## config.mk

```make
export PLATFORM = ihp-sg13g2
export DESIGN_NAME = alu_logic_result_stage
export DESIGN_NICKNAME = d
export VERILOG_FILES = /design/src/rtl/alu_logic_result_stage.sv
export SDC_FILE = /design/constraint.sdc
export NUM_CORES = 1
export LEC_CHECK = 0
export BUFFER_PORTS_ARGS = -buffer_cell sg13g2_buf_4
export CORE_MARGIN = 20
export CORE_UTILIZATION = 40
export CTS_BUF_LIST = sg13g2_buf_8
export CTS_CLUSTER_SIZE = 8
export DETAILED_ROUTE_END_ITERATION = 10
export PLACE_DENSITY = 0.65
export REMOVE_ABC_BUFFERS = 1
export SYNTH_ARGS = -nofsm -noshare
export SYNTH_HDL_FRONTEND = slang
export SYNTH_SLANG_ARGS = --single-unit
```

## constraint.sdc

```tcl
create_clock -name CLK -period 2.7 [get_ports CLK]
set_input_delay 0.81 -clock CLK [delete_from_list [all_inputs] [get_ports CLK]]
set_output_delay 0.81 -clock CLK [all_outputs]
set_load 0.01 [all_outputs]
```

## src/rtl/alu_logic_result_stage.sv

```systemverilog
// Result stage for the 16-bit logic units: selects a unit result, computes flags,
// and buffers it in a 2-entry skid buffer. Optional macro PARITY_FLAG_EN enables PF.
module alu_logic_result_stage #(
    parameter int unsigned WIDTH = 16,
    parameter int unsigned CNT_W = 8
) (
    input  logic             CLK,
    input  logic             RST,
    input  logic             IN_VALID,
    output logic             IN_READY,
    input  logic [1:0]       OPSEL,
    input  logic [WIDTH-1:0] NAND_IN,
    input  logic [WIDTH-1:0] AND_IN,
    input  logic [WIDTH-1:0] OR_IN,
    input  logic [WIDTH-1:0] XOR_IN,
    output logic             OUT_VALID,
    input  logic             OUT_READY,
    output logic [WIDTH-1:0] RES,
    output logic             ZF,
    output logic             NF,
    output logic             PF,
    output logic [CNT_W-1:0] RES_CNT
);

    typedef struct packed {
        logic [WIDTH-1:0] res;
        logic             zf;
        logic             nf;
        logic             pf;
    } entry_t;

    typedef enum logic [1:0] {
        S_EMPTY = 2'd0,
        S_ONE   = 2'd1,
        S_FULL  = 2'd2
    } state_t;

    state_t           state;
    entry_t           out_q;
    entry_t           skid_q;
    entry_t           cap;
    logic             in_ready_q;
    logic             out_valid_q;
    logic [CNT_W-1:0] cnt_q;
    logic             in_xfer;
    logic             out_xfer;
    logic [WIDTH-1:0] sel;

    // Unit select and flag generation for the entry being captured
    always_comb begin
        sel = '0;
        case (OPSEL)
            2'b00:   sel = NAND_IN;
            2'b01:   sel = AND_IN;
            2'b10:   sel = OR_IN;
            default: sel = XOR_IN;
        endcase
        cap.res = sel;
        cap.zf  = (sel == '0);
        cap.nf  = sel[WIDTH-1];
`ifdef PARITY_FLAG_EN
        cap.pf  = ~^sel;
`else
        cap.pf  = 1'b0;
`endif
    end

    assign in_xfer  = IN_VALID && in_ready_q;
    assign out_xfer = out_valid_q && OUT_READY;

    // Occupancy FSM; IN_READY and OUT_VALID are registered from the next state
    always_ff @(posedge CLK) begin
        if (RST) begin
            state       <= S_EMPTY;
            out_q       <= '0;
            skid_q      <= '0;
            in_ready_q  <= 1'b1;
            out_valid_q <= 1'b0;
            cnt_q       <= '0;
        end else begin
            if (out_xfer) begin
                cnt_q <= cnt_q + CNT_W'(1);
            end
            case (state)
                S_EMPTY: begin
                    if (in_xfer) begin
                        out_q       <= cap;
                        state       <= S_ONE;
                        out_valid_q <= 1'b1;
                        in_ready_q  <= 1'b1;
                    end
                end
                S_ONE: begin
                    if (in_xfer && out_xfer) begin
                        out_q <= cap;
                    end else if (out_xfer) begin
                        state       <= S_EMPTY;
                        out_valid_q <= 1'b0;
                        in_ready_q  <= 1'b1;
                    end else if (in_xfer) begin
                        skid_q     <= cap;
                        state      <= S_FULL;
                        in_ready_q <= 1'b0;
                    end
                end
                S_FULL: begin
                    if (out_xfer) begin
                        out_q      <= skid_q;
                        state      <= S_ONE;
                        in_ready_q <= 1'b1;
                    end
                end
                default: begin
                    state       <= S_EMPTY;
                    out_valid_q <= 1'b0;
                    in_ready_q  <= 1'b1;
                end
            endcase
        end
    end

    assign IN_READY  = in_ready_q;
    assign OUT_VALID = out_valid_q;
    assign RES       = out_q.res;
    assign ZF        = out_q.zf;
    assign NF        = out_q.nf;
    assign PF        = out_q.pf;
    assign RES_CNT   = cnt_q;

endmodule

```

## ihp-sg13g2_excerpts/config.mk

```make
# From ihp-sg13g2/config.mk (excerpt)
# The design's config.mk overrides what is set with ?=.
export DONT_USE_CELLS += \
sg13g2_lgcp_1 \
sg13g2_sighold \
sg13g2_slgcp_1 \
sg13g2_dfrbp_2
export CORE_MARGIN ?= 17.5
export PLACE_DENSITY ?= 0.65
export MIN_ROUTING_LAYER    ?= Metal2
export MAX_ROUTING_LAYER    ?= Metal5
```

## ihp-sg13g2_excerpts/tech.lef

```lef
# From ihp-sg13g2/lef/sg13g2_tech.lef (excerpt)
LAYER Metal1
  TYPE ROUTING ;
  DIRECTION HORIZONTAL ;
  PITCH 0.42 ;
  WIDTH 0.16 ;
END Metal1
LAYER Metal2
  TYPE ROUTING ;
  DIRECTION VERTICAL ;
  PITCH 0.48 ;
  WIDTH 0.20 ;
END Metal2
LAYER Metal3
  TYPE ROUTING ;
  DIRECTION HORIZONTAL ;
  PITCH 0.42 ;
  WIDTH 0.20 ;
END Metal3
LAYER Metal4
  TYPE ROUTING ;
  DIRECTION VERTICAL ;
  PITCH 0.48 ;
  WIDTH 0.20 ;
END Metal4
LAYER Metal5
  TYPE ROUTING ;
  DIRECTION HORIZONTAL ;
  PITCH 0.42 ;
  WIDTH 0.20 ;
END Metal5
# From ihp-sg13g2/lef/sg13g2_stdcell.lef (excerpt)
SITE CoreSite
  CLASS CORE ;
  SIZE 0.48 BY 3.78 ;
END CoreSite
```

## ihp-sg13g2_excerpts/setRC.tcl

```tcl
# From ihp-sg13g2/setRC.tcl (excerpt)
# kohm/um and pF/um, for estimates until the routed wires are extracted.
set_layer_rc -layer Metal2 -resistance 2.53519E-03 -capacitance 1.69121E-04
set_layer_rc -layer Metal3 -resistance 1.54329E-03 -capacitance 1.82832E-04
set_layer_rc -layer Metal4 -resistance 6.31424E-04 -capacitance 1.66454E-04
set_layer_rc -layer Metal5 -resistance 6.84051E-04 -capacitance 8.57431E-05
set_wire_rc -signal -resistance 2.07259E-03 -capacitance 1.73072E-04
set_wire_rc -clock -resistance 2.48603E-03 -capacitance 1.44812E-04
```

## ihp-sg13g2_excerpts/cells.lib

```liberty
/* Parts of the Liberty data used for synthesis and timing (excerpt, values as in the source). It
   holds, for a selection of cell families, the type with the most instances after synthesis (run
   1). It also covers part of the worst setup path after synthesis (run 1). Delay tables are given
   for some arcs of that path, cut to the rows and columns near its slews and loads. Where several
   tables fit an arc's edges, the slowest sets its delay; tables that set no delay on this path are
   left out. Further tables are examples, with their first few index points only. Other cells,
   attributes and tables are omitted. */
/* ihp-sg13g2/lib/sg13g2_stdcell_typ_1p20V_25C.lib */
library (sg13g2_stdcell_typ_1p20V_25C) {
  delay_model : table_lookup;
  capacitive_load_unit (1,pf);
  leakage_power_unit : "1pW";
  time_unit : "1ns";
  voltage_unit : "1V";
  nom_temperature : 25;
  nom_voltage : 1.2;
  operating_conditions (sg13g2_stdcell_typ_1p20V_25C) {
    process : 1;
    temperature : 25;
    voltage : 1.2;
  }
  lu_table_template (TIMING_DELAY_7x7ds1) {
    variable_1 : input_net_transition;
    variable_2 : total_output_net_capacitance;
  }
  power_lut_template (passive_POWER_7x1ds1) {
    variable_1 : input_transition_time;
  }
  cell (sg13g2_buf_8) {
    area : 23.5872;
    pin (X) {
      direction : "output";
      function : "A";
      timing () {
        related_pin : "A";
        timing_sense : positive_unate;
        timing_type : combinational;
        cell_rise (TIMING_DELAY_7x7ds1) {
          index_1 ("0.0186, 0.0966");
          index_2 ("0.001, 0.1872");
          values ( \
            "0.0558704, 0.128711", \
            "0.0936785, 0.167695" \
          );
        }
      }
    }
    pin (A) {
      direction : "input";
      capacitance : 0.00856578;
      rise_capacitance : 0.00870885;
      fall_capacitance : 0.00842272;
    }
  }
  cell (sg13g2_dfrbpq_1) {
    area : 48.9888;
    cell_leakage_power : 510.516;
    pin (Q) {
      direction : "output";
      function : "IQ";
    }
    pin (CLK) {
      direction : "input";
      capacitance : 0.00276968;
      rise_capacitance : 0.00296935;
      fall_capacitance : 0.00253673;
      internal_power () {
        rise_power (passive_POWER_7x1ds1) {
          index_1 ("0.0186, 0.0966");
          values ( \
            "0.0110468, 0.0106605" \
          );
        }
      }
    }
    pin (D) {
      direction : "input";
      capacitance : 0.00141962;
      rise_capacitance : 0.00140953;
      fall_capacitance : 0.00142972;
    }
    pin (RESET_B) {
      direction : "input";
      capacitance : 0.00508666;
      rise_capacitance : 0.00509659;
      fall_capacitance : 0.00507838;
    }
    ff (IQ,IQN) {
      clear : "RESET_B'";
      clocked_on : "CLK";
      next_state : "D";
    }
  }
  cell (sg13g2_mux4_1) {
    area : 38.1024;
    pin (X) {
      direction : "output";
      function : "(A0*(!S0*!S1))+(A1*(S0*!S1))+(A2*(!S0*S1))+(A3*(S0*S1))";
      timing () {
        related_pin : "S0";
        timing_sense : negative_unate;
        timing_type : combinational;
        when : "(A2 * !A3 * S1)";
        cell_fall (TIMING_DELAY_7x7ds1) {
          index_1 ("0.0186, 0.0966, 0.174");
          index_2 ("0.001, 0.0234");
          values ( \
            "0.194835, 0.275779", \
            "0.234428, 0.315231", \
            "0.259685, 0.3404" \
          );
        }
      }
    }
    pin (A0) {
      direction : "input";
      capacitance : 0.0027824;
      rise_capacitance : 0.00282588;
      fall_capacitance : 0.00273892;
    }
    pin (A1) {
      direction : "input";
      capacitance : 0.00275974;
      rise_capacitance : 0.00280055;
      fall_capacitance : 0.00271894;
    }
    pin (A2) {
      direction : "input";
      capacitance : 0.00278105;
      rise_capacitance : 0.0028228;
      fall_capacitance : 0.0027393;
    }
    pin (A3) {
      direction : "input";
      capacitance : 0.00284281;
      rise_capacitance : 0.00288339;
      fall_capacitance : 0.00280222;
    }
    pin (S0) {
      direction : "input";
      capacitance : 0.00824878;
      rise_capacitance : 0.00983066;
      fall_capacitance : 0.0066669;
    }
    pin (S1) {
      direction : "input";
      capacitance : 0.00501805;
      rise_capacitance : 0.0050733;
      fall_capacitance : 0.0049628;
    }
  }
  cell (sg13g2_nand2_1) {
    area : 7.2576;
    cell_leakage_power : 81.2456;
    pin (Y) {
      direction : "output";
      function : "!(A*B)";
      timing () {
        related_pin : "B";
        timing_sense : negative_unate;
        timing_type : combinational;
        cell_fall (TIMING_DELAY_7x7ds1) {
          index_1 ("0.0966, 0.174");
          index_2 ("0.001, 0.0234, 0.039");
          values ( \
            "0.0596944, 0.16506, 0.229528", \
            "0.0739712, 0.196359, 0.264002" \
          );
        }
      }
    }
    pin (A) {
      direction : "input";
      capacitance : 0.00288593;
      rise_capacitance : 0.00292764;
      fall_capacitance : 0.00284422;
    }
    pin (B) {
      direction : "input";
      capacitance : 0.00297812;
      rise_capacitance : 0.00309603;
      fall_capacitance : 0.0028602;
    }
  }
  cell (sg13g2_nor2_1) {
    area : 7.2576;
    cell_leakage_power : 82.9235;
    pin (Y) {
      direction : "output";
      function : "!(A+B)";
    }
    pin (A) {
      direction : "input";
      capacitance : 0.00304068;
      rise_capacitance : 0.00301218;
      fall_capacitance : 0.00306918;
    }
    pin (B) {
      direction : "input";
      capacitance : 0.00291906;
      rise_capacitance : 0.00299277;
      fall_capacitance : 0.00284534;
    }
  }
  cell (sg13g2_nor4_2) {
    area : 21.7728;
    pin (Y) {
      direction : "output";
      function : "!(A+B+C+D)";
      timing () {
        related_pin : "A";
        timing_sense : negative_unate;
        timing_type : combinational;
        cell_rise (TIMING_DELAY_7x7ds1) {
          index_1 ("0.0186, 0.0966");
          index_2 ("0.001, 0.0468");
          values ( \
            "0.111204, 0.386114", \
            "0.13666, 0.41212" \
          );
        }
      }
    }
    pin (A) {
      direction : "input";
      capacitance : 0.00575888;
      rise_capacitance : 0.00569235;
      fall_capacitance : 0.0058254;
    }
    pin (B) {
      direction : "input";
      capacitance : 0.00571716;
      rise_capacitance : 0.00569981;
      fall_capacitance : 0.0057345;
    }
    pin (C) {
      direction : "input";
      capacitance : 0.00567206;
      rise_capacitance : 0.00570015;
      fall_capacitance : 0.00564397;
    }
    pin (D) {
      direction : "input";
      capacitance : 0.00553397;
      rise_capacitance : 0.00571868;
      fall_capacitance : 0.00534926;
    }
  }
}
```

Use of the excerpt's cells after synthesis (run 1):

Cells by type
* dfrbpq_1: number 46, area of all instances 2253.5 sq um
* nor2_1: number 44, area of all instances 319.3 sq um
* nand2_1: number 40, area of all instances 290.3 sq um
* mux4_1: number 15, area of all instances 571.5 sq um
* buf_8: number 2, area of all instances 47.2 sq um
* nor4_2: number 2, area of all instances 43.5 sq um
* other types (30): number 118, area of all instances 1397.1 sq um
* all cells: number 267, area of all instances 4922.4 sq um

Worst setup path after synthesis (run 1), arc by arc:

OpenSTA, ideal clock, no wires.

* path kind: input port to flip-flop
* input arrival: 0.8100 ns

Arc by arc
* buf_8: timing arc A to X, edge in and out rise to rise, input slew 0.0000 ns, load capacitance 0.0632 pF, cell delay 0.0711 ns, output arrival 0.8811 ns
* mux4_1: timing arc S0 to X, edge in and out rise to fall, input slew 0.0438 ns, load capacitance 0.0087 pF, cell delay 0.2355 ns, output arrival 1.1166 ns
* nor4_1: timing arc A to Y, edge in and out fall to rise, input slew 0.0560 ns, load capacitance 0.0031 pF, cell delay 0.1530 ns, output arrival 1.2696 ns
* nand2_1: timing arc B to Y, edge in and out rise to fall, input slew 0.1181 ns, load capacitance 0.0058 pF, cell delay 0.0874 ns, output arrival 1.3569 ns
* nor4_2: timing arc A to Y, edge in and out fall to rise, input slew 0.0576 ns, load capacitance 0.0057 pF, cell delay 0.1520 ns, output arrival 1.5089 ns
* a21o_1: timing arc A2 to X, edge in and out rise to rise, input slew 0.1127 ns, load capacitance 0.0014 pF, cell delay 0.1243 ns, output arrival 1.6332 ns

* arrival: 1.6332 ns
* required time: 2.5827 ns
* slack: 0.9495 ns

==> results of run 1 <==
## flip-flops by register name, indices dropped and copies added, names as in the netlist
name,count
RES,16
OUT_VALID,1
ZF,1
RES_CNT,8
IN_READY,1
skid_q,17
state,2
## metrics by stage
stage               hold WS, ns  instances  utilization  cell area [um^2]
finish                    0.298        425        0.581              6790
global route              0.316        425        0.581              6790
CTS                       0.302        425        0.581              6790
detailed placement        0.293        414        0.562              6560
global placement          0.288        414        0.562              6560
floorplan                 0.271        294            -              4990
## area by class of cell
class / count / area, um^2
fillers: 637 / 4900
multi-input cells: 196 / 2370
tie cells: 47 / 341
clock buffers: 9 / 212
clock inverters: 2 / 10.9
repair buffers: 120 / 1580
flip-flops and latches: 46 / 2250
inverters: 5 / 27.2
## cells in the mapped netlist (all sizes together) (3+ instances only)
library cell	count	area (um^2)
dfrbpq	46	2250
mux4	15	572
nor3	20	189
buf	18	261
inv	5	27.2
xnor2	4	58.1
nand2	41	301
a21oi	22	200
nor2	44	319
o21ai	4	36.3
nand3	4	36.3
xor2	4	58.1
mux2	21	383
nor4	3	54.4
## critical path, stage by stage
cell and delay, ns:
buf_4 0.11, buf_2 0.19, mux4_1 0.30, nor4_2 0.15, nand2_1 0.10, nor4_2 0.17
a21o_1 0.14
## cell families (layout without fill, tap and decap cells)
logic type | count (synthesis) | in the layout | share of synthesized area
muxes | 36 | 36 | 0.194
buffers and inverters | 23 | 136 | 0.0586
AOI/OAI and AO/OA | 28 | 28 | 0.0527
DFF | 46 | 46 | 0.458
xor gates and xnor gates | 8 | 8 | 0.0236
other | 2 | 47 | 0.00295
and+or+nand+nor | 124 | 124 | 0.210
## path summary, 6_finish.rpt
| check | start | endpoint | slack, ns | cells past startpoint |
|---|---|---|---|---|
| hold / removal | skid_q[4] | skid_q[4] | 0.30 | 2 |
| setup / recovery | OPSEL[0] | ZF | 0.79 | 7 |
| setup reg to reg | state[0] | RES[0] | 1.29 | 7 |
| hold reg to reg | skid_q[4] | skid_q[4] | 0.30 | 2 |
## power groups by stage
stage               clock network [mW]  registers, mW  logic (mW)
CTS                              0.430           1.01       0.306
finish                           0.420           1.01       0.303
global placement                     0           1.02       0.303
detailed placement                   0           1.02       0.305
floorplan                            0           1.02       0.137
global route                     0.458           1.02       0.332
## per-layer routing
metal   share of wire  wire length [um]
Metal2           0.54              6020
Metal3           0.46              5110
Metal4         0.0074                83
Metal5              0                 0
==> metrics.yaml, run 1 <==
run_status:
  status: "finished, final reports clean"
synth:
  syn-cell-area_um2: 4920
  seq_area_frac_synth: 0.458
  syn-instance-count: 267
  ys_types: 36
  syn_avg_cell_area_um2: 18.4
  ys_seq_elements: 46
  yosys_warnings: 1
  synthFlopType: "dfrbpq_1"
setup_path:
  worstSetupEndpointType: "flip-flop"
  arrival_ns: 1.96
  start_kind: "input port"
  required_ns: 2.76
  crit_type: "input port to flip-flop"
  cp_max_fo: 7
power:
  p_int_mw: 1.40
  pwr_density_cell_nw_per_um2: 256
  switching_share: 0.190
  p_leak_nw: 351
  power_mw: 1.73
  p_comb_frac: 0.175
  p_sw_uw: 329
  irDropWorstVdd_v: 0.00256
  p_clk_frac: 0.242
  seq_power_share: 0.583
cts:
  post_cts_resized: 0
  cts_tree: "built"
  postCtsHoldBufs: 0
  clk_latency_ns: 0.18
  clk_pin_slew_ns: 0.03
  htree_levels: 3
  cts_buffers: 9
  clockBufferDepth: 2
  root_buffer: "buf_8"
  postCtsSetupRepairBufs: 0
  cts.sinks: 46
timing:
  drv_fanout: 0
  timing.fmax_mhz: 525
  rsz0062_at_grt: "no"
  finalSetupTns_ns: 0
  timing.final.ws_setup_ns: 0.793
  setup_viol_count_final: 0
  period_minus_slack_ns: 1.91
  tightest_slew_ns: 0.253
  relSlewSlack: 0.899
  fin_skew_ns: 0.00469
  slew_violations: 0
  hold_violations: 0
  min_period_over_period: 0.706
global_route:
  grt_util_all_layers: 0.0689
  globalRoute.busiestLayer: "Metal2"
  grt-ovfl-total: 0
  grt_max_degree: 9
  grt_pass1_wl_mm: 17.0
  use_metal3: 0.113
  antenna_found_initial: 0
  first_global_vias: 2558
  gr-usage-metal4: 0
  gr-usage-metal2: 0.169
floorplanning:
  die_h_um: 151
  die-area_um2: 22800
  start_util: 0.421
  ioPinCount: 99
  coreArea_um2: 11700
  num_rows: 28
  fp.dieW_um: 151
  tap_cells: 0
place:
  port-buffer-count: 97
  dp_slack_ns: 0.588
  finalWeightedCongestion: 0.591
  dp_hpwl_mm: 9.38
drt:
  postRouteWirelength_mm: 11.2
  wl_per_cell_um: 26.4
  viasPerCell: 5.30
  drt_iter0_markers: 93
  firstDrtPassIters: 4
  final_antenna_net_count: 0
  drc: 0
  vias: 2254
worst_hold_path:
  min_path_type: "flip-flop to flip-flop"
layout:
  areaGrowthSynthToFinish_pct: 37.9
  n_antenna_cell: 0
  drive_above_1_share: 0.266
  layout_common_cells: "buf_4 (97), dfrbpq_1 (46), tiehi (46)"
  layout.nets: 495
  layout_commonest_cell: "buf_4"
run:
  maxCapViolCount: 0
(Power assumes the default switching activity.)
==> run 2, diff against run 1 <==
--- a/config.mk
+++ b/config.mk
@@ -5,6 +5,7 @@
 export SDC_FILE = /design/constraint.sdc
 export NUM_CORES = 1
 export LEC_CHECK = 0
+export ABC_AREA = 1
 export BUFFER_PORTS_ARGS = -buffer_cell sg13g2_buf_4
 export CORE_MARGIN = 20
 export CORE_UTILIZATION = 40
==> constraint.sdc (replaced) <==
create_clock -name CLK -period 2 [get_ports CLK]
set_input_delay 0.6 -clock CLK [delete_from_list [all_inputs] [get_ports CLK]]
set_output_delay 0.6 -clock CLK [all_outputs]
set_load 0.01 [all_outputs]
==> metrics.yaml, run 2 <==
run_status:
  status: "finished, final reports clean"
setup_path:
  rr_worst_depth: 8  # +1
  crit_family: "simple AND/OR/NAND/NOR gates"
  arrival_ns: 1.69  # -0.27 ns
  cp_max_fo: 7  # unchanged
  crit_type: "input port to flip-flop"
  r2r_setup_slack_ns: 0.71  # -0.58 ns
  worstSetupEndpointType: "flip-flop"
  start_kind: "input port"
  crit_chain: "buf_4 > buf_1 > inv_4 > nor2_1 > nand2_1 > nand2_1 > nor2_1 > nand2_1 > nor2_1 > nand2_1 > nor2_2 > nand2_1 > a21oi_1"
  cp_common_cell: "nand2_1"
  crit_cells: 13  # +6
  required_ns: 2.05  # -0.71 ns
  cpPeakStageDelay_ns: 0.27  # -0.03 ns
  crit_slowest_cell: "nor2_1"
  path_buf_inv: 3  # +1
global_route:
  grt-ovfl-total: 0  # unchanged
  antenna_found_initial: 0  # unchanged
  grt_pass1_wl_mm: 19.4  # +14%
  grt_max_degree: 9  # unchanged
  grt_util_all_layers: 0.0750  # +0.00603
  first_global_vias: 2965  # +16%
layout:
  postLayoutCoreUtil: 0.588  # +0.00753
  multi_input_area_um2: 2320  # -1.9%
  layout.nets: 596  # +20%
  drive_above_1_share: 0.251  # -0.0149
  areaGrowthSynthToFinish_pct: 39.3
  layout_common_cells: "buf_4 (98), nand2_1 (90), o21ai_1 (56)"
  fin_cells: 526  # +24%
  layout_commonest_cell: "buf_4"
  regMostFlops: "skid_q"
  regArea_um2: 2250  # unchanged
  fillCellCount: 687  # +7.8%
  n_antenna_cell: 0  # unchanged
  largest_reg_flops: 17  # unchanged
synth:
  syn-instance-count: 363  # +36%
  ys_types: 22  # -39%
  yosys_warnings: 1  # unchanged
  synthFlopType: "dfrbpq_1"
  synth_commonest_cells: "nand2_1 (90), o21ai_1 (56), a21oi_1 (55)"
  synth_compound_area_frac: 0.203  # +0.150
  synthMuxAreaShare: 0  # -0.194
  syn_avg_cell_area_um2: 13.7  # -26%
  synth_most_common_cell: "nand2_1"
  ys_seq_elements: 46  # unchanged
  seq_area_frac_synth: 0.455  # -0.00319
  synthXorXnorAreaFrac: 0  # -0.0236
  synth_top_area_frac: 0.455  # -0.00319
  synth_area_leaders: "dfrbpq_1 (45%), nand2_1 (13%), o21ai_1 (10%)"
  synthSimpleGateAreaFrac: 0.265  # +0.0545
  syn-cell-area_um2: 4960  # +0.70%
  synth_comb_area_leader: "simple AND/OR/NAND/NOR gates"
  synth_top_area_cell: "dfrbpq_1"
timing:
  min_period_over_period: 0.818
  period_minus_slack_ns: 1.64
  relSlewSlack: 0.867  # -0.0322
  hold_violations: 0  # unchanged
  holdWs_ns: 0.320  # +0.0222 ns
  slew_violations: 0  # unchanged
  fin_skew_ns: 0.00285  # -0.00185 ns
  timing.fmax_mhz: 611
  setup_viol_count_final: 0  # unchanged
  rsz0062_at_grt: "no"
  finalSetupTns_ns: 0  # unchanged
  tightest_slew_ns: 0.333  # +0.0807 ns
  drv_fanout: 0  # unchanged
drt:
  firstDrtPassIters: 4  # unchanged
  drc: 0  # unchanged
  wl_per_cell_um: 23.2  # -12%
  drt_iter0_markers: 86  # -7.5%
  final_antenna_net_count: 0  # unchanged
  viasPerCell: 5.26  # -0.88%
  vias: 2765  # +23%
  postRouteWirelength_mm: 12.2  # +8.9%
floorplanning:
  tap_cells: 0  # unchanged
  die_h_um: 151  # +0.26%
  num_rows: 28  # unchanged
  start_util: 0.422  # +0.00111
  coreArea_um2: 11700  # +0.43%
  ioPinCount: 99  # unchanged
  die-area_um2: 22900  # +0.51%
  fp.dieW_um: 151  # +0.26%
cts:
  clockBufferDepth: 2  # unchanged
  root_buffer: "buf_8"
  cts_buffers: 9  # unchanged
  postCtsHoldBufs: 0  # unchanged
  htree_levels: 3  # unchanged
  clk_pin_slew_ns: 0.03  # about the same
  cts.sinks: 46  # unchanged
  postCtsSetupRepairBufs: 0  # unchanged
  clk_latency_ns: 0.17  # about the same
  post_cts_resized: 0  # unchanged
  cts_tree: "built"
power:
  pwr_density_cell_nw_per_um2: 352  # +38%
  p_leak_nw: 341  # -3.1%
  irDropWorstVdd_v: 0.00440  # +72%
place:
  port-buffer-count: 97  # unchanged
  finalWeightedCongestion: 0.566  # -4.2%
  dp_hpwl_mm: 10.3  # +9.9%
  placedCellCount: 515  # +24%
worst_hold_path:
  hold_depth: 2  # unchanged
  min_path_type: "flip-flop to flip-flop"
run:
  maxCapViolCount: 0  # unchanged
[run 2: cell type report]
cell class / count / share of cell area
clock inverters: 2 / 0.00158
multi-input cells: 277 / 0.336
clock buffers: 9 / 0.0307
tie cells: 47 / 0.0494
inverters: 20 / 0.0200
flip-flops and latches: 46 / 0.326
repair buffers: 125 / 0.236
[run 2: cells by family (layout without fill, tap and decap cells)]
logic type,after synthesis,in the layout
and+or+nand+nor,166,166
AOI/OAI and AO/OA,111,111
DFF,46,46
buffers and inverters,38,156
other,2,47
[run 2: path summary, 6_finish.rpt]
kind              start    endpoint
min          RES_CNT[4]  RES_CNT[4]
min reg2reg  RES_CNT[4]  RES_CNT[4]
max            OPSEL[0]          ZF
max reg2reg    state[0]  skid_q[16]
[run 2: where the power goes]
part | switching (mW) | internal (mW)
sequential | 0.0377 | 1.37
combinational | 0.240 | 0.219
clock | 0.225 | 0.333
[run 2: through the flow]
step | setup slack, ns | area (um^2) | power, mW
detailed placement | 0.175 | 6680 | 1.89
finish | 0.365 | 6910 | 2.43
floorplan | 0.390 | 5050 | 1.62
CTS | 0.359 | 6910 | 2.45
global route | 0.200 | 6910 | 2.54
global placement | 0.224 | 6680 | 1.88
[run 2: worst reg2reg max path: cells and delay by family, from the launching register on]
| kind | cells | stage delay (ns) |
|---|---|---|
| AND/OR/NAND/NOR | 2 | 0.29 |
| AO/OA/AOI/OAI | 2 | 0.16 |
| flip-flops | 1 | 0.22 |
| buffers and inverters | 4 | 0.50 |
[run 2: metal layers]
metal,vias up,global-route usage,wire (um)
Metal4,0,0,255
Metal1,1522,-,-
Metal3,36,0.126,5700
Metal5,-,0,0
Metal2,1207,0.180,6260
